`config.mk`:
```
export PLATFORM = asap7
export DESIGN_NAME = neuron_seq
export DESIGN_NICKNAME = d
export VERILOG_FILES = /design/src/rtl/neuron_seq.sv
export SDC_FILE = /design/constraint.sdc
export NUM_CORES = 1
export LEC_CHECK = 0
export BUFFER_PORTS_ARGS = -buffer_cell BUFx2_ASAP7_75t_R
export CORE_UTILIZATION = 50
export CORNER = BC
export DETAILED_ROUTE_END_ITERATION = 8
export GPL_ROUTABILITY_DRIVEN = 0
export HOLD_SLACK_MARGIN = 5.0
export PLACE_DENSITY_LB_ADDON = 0.2
export SKIP_CTS_REPAIR_TIMING = 1
export SYNTH_ARGS = -nofsm -noshare
export SYNTH_HDL_FRONTEND = slang
export SYNTH_SLANG_ARGS = --single-unit
```
`constraint.sdc`:
```
# times in ps, capacitances in fF
create_clock -name clk -period 610 [get_ports clk]
set_input_delay 91.5 -clock clk [delete_from_list [all_inputs] [get_ports clk]]
set_output_delay 91.5 -clock clk [all_outputs]
set_load 5 [all_outputs]
```
`src/rtl/neuron_seq.sv`:
```
// Dot-product sequencer for an external free-running MAC: feeds (x, w) pairs, snapshots the
// accumulator per neuron, then applies bias / ReLU / shift / saturation and hands the result downstream.
//
// state | meaning
// IDLE  | waiting for the first pair; base tracks the (stable) accumulator
// ACCUM | streaming pairs of the current neuron into the MAC
// DRAIN | MAC is summing the final pair
// CALC  | accumulator final; post-process and register the result
// OUT   | result presented, waiting for res_ready
module neuron_seq #(
    parameter int MAX_LEN = 16,
    parameter int BIAS    = 0,
    parameter int SHIFT   = 0,
    parameter int RELU    = 1
) (
    input  logic        clk,
    input  logic        rst_n,
    input  logic        in_valid,
    output logic        in_ready,
    input  logic [7:0]  in_x,
    input  logic [7:0]  in_w,
    input  logic        in_last,
    output logic [7:0]  mac_x,
    output logic [7:0]  mac_weight,
    input  logic [15:0] mac_out,
    output logic        res_valid,
    input  logic        res_ready,
    output logic [7:0]  res_data,
    output logic        res_trunc
);

    localparam int CW = $clog2(MAX_LEN + 1);
    localparam logic [CW-1:0] LEN_LIM = CW'(MAX_LEN);
    localparam logic signed [16:0] BIAS17 = 17'(BIAS);

    typedef enum logic [2:0] {
        ST_IDLE,
        ST_ACCUM,
        ST_DRAIN,
        ST_CALC,
        ST_OUT
    } state_t;

    state_t            state_q, state_d;
    logic [7:0]        mac_x_q, mac_x_d;
    logic [7:0]        mac_weight_q, mac_weight_d;
    logic [15:0]       base_q, base_d;
    logic [CW-1:0]     count_q, count_d;
    logic [CW-1:0]     count_inc;
    logic              trunc_q, trunc_d;
    logic              res_valid_q, res_valid_d;
    logic [7:0]        res_data_q, res_data_d;
    logic              res_trunc_q, res_trunc_d;

    logic              accept;
    logic [15:0]       dot;
    logic signed [16:0] biased;
    logic signed [16:0] rectified;
    logic signed [16:0] shifted;
    logic [7:0]        sat;

    assign in_ready  = (state_q == ST_IDLE) || (state_q == ST_ACCUM);
    assign accept    = in_valid && in_ready;
    assign count_inc = count_q + CW'(1);

    // The MAC never clears, so the neuron's contribution is the delta since the snapshot.
    assign dot       = mac_out - base_q;
    assign biased    = $signed({dot[15], dot}) + BIAS17;
    assign rectified = ((RELU != 0) && biased[16]) ? '0 : biased;
    assign shifted   = rectified >>> SHIFT;

    always_comb begin
        if (shifted > 17'sd127) begin
            sat = 8'h7f;
        end else if (shifted < -17'sd128) begin
            sat = 8'h80;
        end else begin
            sat = shifted[7:0];
        end
    end

    always_comb begin
        state_d      = state_q;
        mac_x_d      = '0;
        mac_weight_d = '0;
        base_d       = base_q;
        count_d      = count_q;
        trunc_d      = trunc_q;
        res_valid_d  = res_valid_q;
        res_data_d   = res_data_q;
        res_trunc_d  = res_trunc_q;

        if (accept) begin
            mac_x_d      = in_x;
            mac_weight_d = in_w;
        end

        case (state_q)
            ST_IDLE: begin
                base_d = mac_out;
                if (accept) begin
                    count_d = count_inc;
                    if (in_last || (count_inc == LEN_LIM)) begin
                        state_d = ST_DRAIN;
                        trunc_d = !in_last;
                    end else begin
                        state_d = ST_ACCUM;
                    end
                end
            end
            ST_ACCUM: begin
                if (accept) begin
                    count_d = count_inc;
                    if (in_last || (count_inc == LEN_LIM)) begin
                        state_d = ST_DRAIN;
                        trunc_d = !in_last;
                    end
                end
            end
            ST_DRAIN: begin
                state_d = ST_CALC;
            end
            ST_CALC: begin
                res_data_d  = sat;
                res_trunc_d = trunc_q;
                res_valid_d = 1'b1;
                state_d     = ST_OUT;
            end
            ST_OUT: begin
                if (res_ready) begin
                    res_valid_d = 1'b0;
                    count_d     = '0;
                    trunc_d     = 1'b0;
                    state_d     = ST_IDLE;
                end
            end
            default: begin
                state_d = ST_IDLE;
            end
        endcase
    end

    always_ff @(posedge clk or negedge rst_n) begin
        if (!rst_n) begin
            state_q      <= ST_IDLE;
            mac_x_q      <= '0;
            mac_weight_q <= '0;
            base_q       <= '0;
            count_q      <= '0;
            trunc_q      <= 1'b0;
            res_valid_q  <= 1'b0;
            res_data_q   <= '0;
            res_trunc_q  <= 1'b0;
        end else begin
            state_q      <= state_d;
            mac_x_q      <= mac_x_d;
            mac_weight_q <= mac_weight_d;
            base_q       <= base_d;
            count_q      <= count_d;
            trunc_q      <= trunc_d;
            res_valid_q  <= res_valid_d;
            res_data_q   <= res_data_d;
            res_trunc_q  <= res_trunc_d;
        end
    end

    assign mac_x      = mac_x_q;
    assign mac_weight = mac_weight_q;
    assign res_valid  = res_valid_q;
    assign res_data   = res_data_q;
    assign res_trunc  = res_trunc_q;

endmodule

```
==> results.tsv, run 1 <==
metric	value	unit
status	finished, final reports clean	
synthDistinctLibCells	37	
synth_comb_area_leader	simple AND/OR/NAND/NOR gates	
synth_fa_ha_area_share	2.78	%
grt_overflow_total	0	
netlist_area	45.0	µm²
synth_top_area_cell	DFFASRHQNx1	
final-hold-violation-count	0	
synth_compound_area_share	19.1	%
die_y	11.5	µm
post-route-period-util	50.9	%
grt_util_all_layers	7.28	%
final_common_cell	BUFx2	
die_area	132	µm²
async_flop_share	100	%
worst_ep_required_time	648	ps
p_leak	0.0267	µW
cts_sinks	50	
dpl.cell_count	479	
nFillCells	516	
drtIter0Drc	51	
clk_latency	43	ps
holdPathStages	1	
slew_violations	0	
hpwl	593	µm
tritoncts	built	
cts_buffers	5	
dpl_cell_area	52.6	µm²
final_nets	456	
grt_max_degree	51	
synth-simple-area-share	20.3	%
grt_pass1_wl	1.29	mm
layout_common_cells	BUFx2 (67), DFFASRHQNx1 (50), TIEHIx1 (50), INVx1 (37), AO21x1 (33)	
drc	0	
power_density	14600	nW/µm²
synth_seq_area_share	42.1	%
cts.htree.levels	2	
n_antenna_cell	0	
fin_tns_setup	0	ps
criticalPathCategory	register to register	
total_power	780	µW
critical_path.max_fanout	7	
syn_area_per_cell	0.144	µm²
arrival	349	ps
viasPerCell	6.21	
period_needed	311	ps
postSynthCellCount	312	
rows	34	
synthTopCellsByArea	DFFASRHQNx1 (42%), AO21x1 (6.4%), XOR2x2 (6.1%)	
core-area	86.8	µm²
start_util	51.9	%
clk_pin_slew	36	ps
drtAntennaViolNets	0	
finalSetupViolCount	0	
slew_headroom	37.8	%
max_freq	3.22	GHz
r2r_cells	10	
synth_xor_area_share	9.65	%
drt_first_pass_iters	2	
clock_skew	4.18	ps
rsz0062_at_grt	false	
grt_pass1_vias	2972	
wire_per_inst	1.57	µm
synth_warnings	1	
end_kind	register	
synth_ff_type	DFFASRHQNx1	
whs	44.8	ps
hold_class	register to register	
ctsRootBufferMaster	BUFx2	
drt_wl_total	767	µm
syn2layout_area_growth	19.0	%
vias	3022	
tightest_slew	199	ps
timing.max_cap.violations	0	
peakVddDrop	3860	µV
drive_above_1_share	39.9	%
portBuffers	62	
design_area	53.6	µm²
clockBufferDepth	2	
ioPinCount	64	
synth_top_area_share	42.1	%
ys_seq_elements	50	
cp-start-kind	register	
die_width	11.5	µm
finalNonFillerCells	487	
-- critical path: stages (launching register included) --
cell	delay (ps)
DFFASRHQNx1	58
INVx1	18
FAx1	24
MAJx2	25
MAJx2	21
AO21x1	20
AO221x1	26
XNOR2x2	22
AND5x1	30
AND4x1	43
AOI221x1	17
-- routing by layer --
metal / wire length (µm) / vias to the layer above / part of all wire, % / GRT usage [%]
M1: - / 1199 / - / -
M2: 298 / 1641 / 39 / 16.1
M3: 372 / 139 / 49 / 14.4
M4: 53 / 43 / 6.9 / 2.25
M5: 42 / 0 / 5.5 / 2.92
M6: 0 / 0 / 0 / 0
M7: 0 / - / 0 / 0
-- state kept, by name, indices dropped and copies added (netlist names) --
name	count
base_q	16
mac_weight	8
mac_x	8
res_data	7
count_q	5
state_q	3
res_trunc	1
res_valid	1
trunc_q	1
-- path summary, 6_finish.rpt --
kind | slack (ps) | start | to
worst max register to register | 299 | base_q[1] | res_data[6]
min in group asynchronous | 68 | rst_n | count_q[2]
worst min register to register | 45 | res_data[3] | res_data[3]
max in group asynchronous | 495 | rst_n | res_data[5]
worst max-delay path | 299 | base_q[1] | res_data[6]
worst min-delay path | 45 | res_data[3] | res_data[3]
-- power by group --
| group | switching, µW | internal, µW |
|---|---|---|
| clock | 42.9 | 21.5 |
| sequential | 55.5 | 184 |
| combinational | 227 | 248 |
-- cells in the mapped netlist (all sizes together) (4+ instances only) --
master     instances
NOR2              29
OR4                4
BUF               12
AND3               9
MAJ                8
DFFASRHQN         50
AOI221             7
AO21              33
XOR2              18
NAND2             11
AOI211             5
XNOR2              9
OR2                4
OA211             10
INV               37
OA21              12
AND2              30
OR3                7
-- layout make-up --
class / instances / area, µm² / share of cell area, %
Tie cell: 51 / 2.23 / 4.16
Inverter: 37 / 1.62 / 3.02
Tap cell: 68 / 1.98 / 3.70
Timing Repair Buffer: 62 / 4.52 / 8.44
Clock inverter: 2 / 0.394 / 0.735
Sequential cell: 50 / 19.0 / 35.4
Multi-Input combinational cell: 211 / 23.3 / 43.6
Clock buffer: 6 / 0.539 / 1.01
-- cells by family (layout without fill, tap and decap cells) --
logic type / after synthesis / in the layout
AND/OR/NAND/NOR: 100 / 100
AO/OA/AOI/OAI: 75 / 75
flip-flops: 50 / 50
buffers and inverters: 49 / 107
XOR/XNOR: 27 / 27
adder cells (fa/ha/maj): 9 / 9
other: 2 / 51
-- metrics by stage --
| stage | setup slack (ps) | utilization, % |
|---|---|---|
| 5_1_grt | 286 | 61.8 |
| 2_1_floorplan | 293 | - |
| 3_5_place_dp | 256 | 60.7 |
| 3_3_place_gp | 262 | 60.7 |
| 6_report | 299 | 61.8 |
| 4_1_cts | 297 | 61.8 |
Note: power is estimated with default switching activity, not from simulation.
==> run 2, diff against run 1 <==
Clock period 610 ps to 290 ps, I/O delays scaled along.
==> run 2 against run 1 <==
Clock power increased by 110%. Wire length rose by 3.4%. Worst setup slack got worse by 290 ps. Sequential share of layout area down 0.92 points. Register-to-register slack worse by 290 ps. Die area is the same. Sequential power increased by 110%. Maximum frequency up 9.1%. Clock-buffer cell count unchanged. Critical endpoint is now res_data[3]. Largest power group unchanged.
==> results.tsv, run 2 (synthesis gave the netlist of run 1 again) <==
metric	value	unit	change
status	finished, final reports clean		
grt_overflow_total	0		unchanged
rows	34		unchanged
ioPinCount	64		unchanged
r2r_slack	5	ps	-294 ps
holdPathStages	2		+1
final_nets	473		+3.7%
portBuffers	62		unchanged
r2r_cells	10		unchanged
cts_sinks	50		unchanged
wire_per_inst	1.57	µm	about the same
hpwl	594	µm	about the same
cp_top_family	simple AND/OR/NAND/NOR gates		
n_antenna_cell	0		unchanged
ctsRootBufferMaster	BUFx2		
largest_register_ff_count	16		unchanged
grt_util_all_layers	7.39	%	+0.11 points
end_kind	register		
layout_common_cells	BUFx2 (72), DFFASRHQNx1 (50), TIEHIx1 (50), INVx1 (37), AO21x1 (33)		
cp-start-kind	register		
nFillCells	483		-6.4%
slew_violations	0		unchanged
cts_buffers	5		unchanged
rsz0062_at_grt	true		
finalNonFillerCells	504		+3.5%
drtIter0Drc	95		+86%
p_leak	0.0278	µW	+4.4%
grt_pass1_vias	2997		+0.84%
cpPeakStageDelay	50	ps	-8 ps
timing.max_cap.violations	0		unchanged
cp_cell_sequence	NOR2x1 -> FAx1 -> MAJx2 -> MAJx2 -> AO21x1 -> AO221x1 -> XNOR2x2 -> AND5x1 -> AND4x2 -> AOI221x1		
slew_headroom	47.8	%	+9.9 points
crit_top_cell	MAJx2		
tritoncts	built		
grt_pass1_wl	1.31	mm	+1.8%
r2r-start	base_q[0]		
critical_path.max_fanout	7		unchanged
post-route-period-util	98.2	%	+47 points
die_area	132	µm²	unchanged
final-hold-violation-count	0		unchanged
worst_ep_required_time	329	ps	-319 ps
die_width	11.5	µm	unchanged
crit_buf_inv	0		-1
clk_pin_slew	35	ps	about the same
drtAntennaViolNets	0		unchanged
vias	3122		+3.3%
dpl_cell_area	53.4	µm²	+1.5%
die_y	11.5	µm	unchanged
clockBufferDepth	2		unchanged
drt_wl_total	793	µm	+3.4%
worst_r2r_endpoint	res_data[3]		
drc	0		unchanged
max_freq	3.51	GHz	+9.1%
slowest_stage	DFFASRHQNx1		
grt_max_degree	51		unchanged
period_needed	285	ps	-25.9 ps
power_density	30500	nW/µm²	+110%
clk_latency	44	ps	about the same
arrival	324	ps	-25 ps
syn2layout_area_growth	22.1	%	
hp-start	in_x[1]		
multiInputGateArea	23.4	µm²	about the same
design_area	55.0	µm²	+2.7%
max_flop_register	base_q		
tightest_slew	167	ps	-31.7 ps
clock_skew	3.99	ps	-0.197 ps
peakVddDrop	7770	µV	+100%
final_common_cell	BUFx2		
start_util	51.9	%	unchanged
viasPerCell	6.19		-0.18%
dpl.cell_count	488		+1.9%
hold_class	input port to register		
core-area	86.8	µm²	unchanged
seq_area	19.0	µm²	unchanged
fin_tns_setup	0	ps	unchanged
finalSetupViolCount	0		unchanged
criticalPathCategory	register to register		
drt_first_pass_iters	4		+2
drive_above_1_share	42.4	%	+2.6 points
cts.htree.levels	2		unchanged
hold-path-endpoint	mac_x[1]		
total_power	1680	µW	+110%
[run 2: cell count changes in the layout (fill, tap and decap cells not counted)]
cell / previous run / this run
BUFx2: 67 / 72
AND4x2: 1 / 2
AND4x1: 2 / 1
BUFx3: 0 / 12
[run 2: cell type report]
cell class | instances | area share (%)
tap | 68 | 3.60
inverter | 37 | 2.94
clock buffer | 6 | 0.981
tie | 51 | 4.06
sequential | 50 | 34.5
multi-input combinational | 211 | 42.5
timing repair buffer | 79 | 10.8
clock inverter | 2 | 0.716
[run 2: routing by layer]
layer / routed length (µm) / track usage (%)
M2: 306 / 16.8
M5: 44 / 3.08
M4: 63 / 2.10
M3: 378 / 14.4
M6: 0 / 0
M7: 0 / 0
[run 2: stage by stage]
stage	setup slack, ps	hold WS (ps)	utilization (%)
after detailed placement	-8.04	45.5	61.6
after global placement	-4.33	46.0	61.6
final	5.21	8.52	63.4
after CTS	-3.08	7.22	62.7
after floorplan	4.17	26.6	-
after global routing	-2.06	5.05	63.4
[run 2: report_power, final]
group | total, µW | internal, µW | switching, µW
clock network | 136 | 45.2 | 90.9
logic | 1040 | 547 | 493
registers | 500 | 388 | 112
total | 1680 | 980 | 696
[run 2: worst max path at each step]
| stage | startpoint | to | slack (ps) | depth (start not counted) |
|---|---|---|---|---|
| 2_1_floorplan | base_q[1] | res_data[0] | 4 | 11 |
| 3_3_place_gp | mac_out[0] | res_data[5] | -4 | 11 |
| 3_5_place_dp | mac_out[0] | res_data[5] | -8 | 11 |
| 4_1_cts | base_q[0] | res_data[0] | -3 | 10 |
| 5_1_grt | base_q[0] | res_data[3] | -2 | 10 |
| 6_report | base_q[0] | res_data[3] | 5 | 10 |
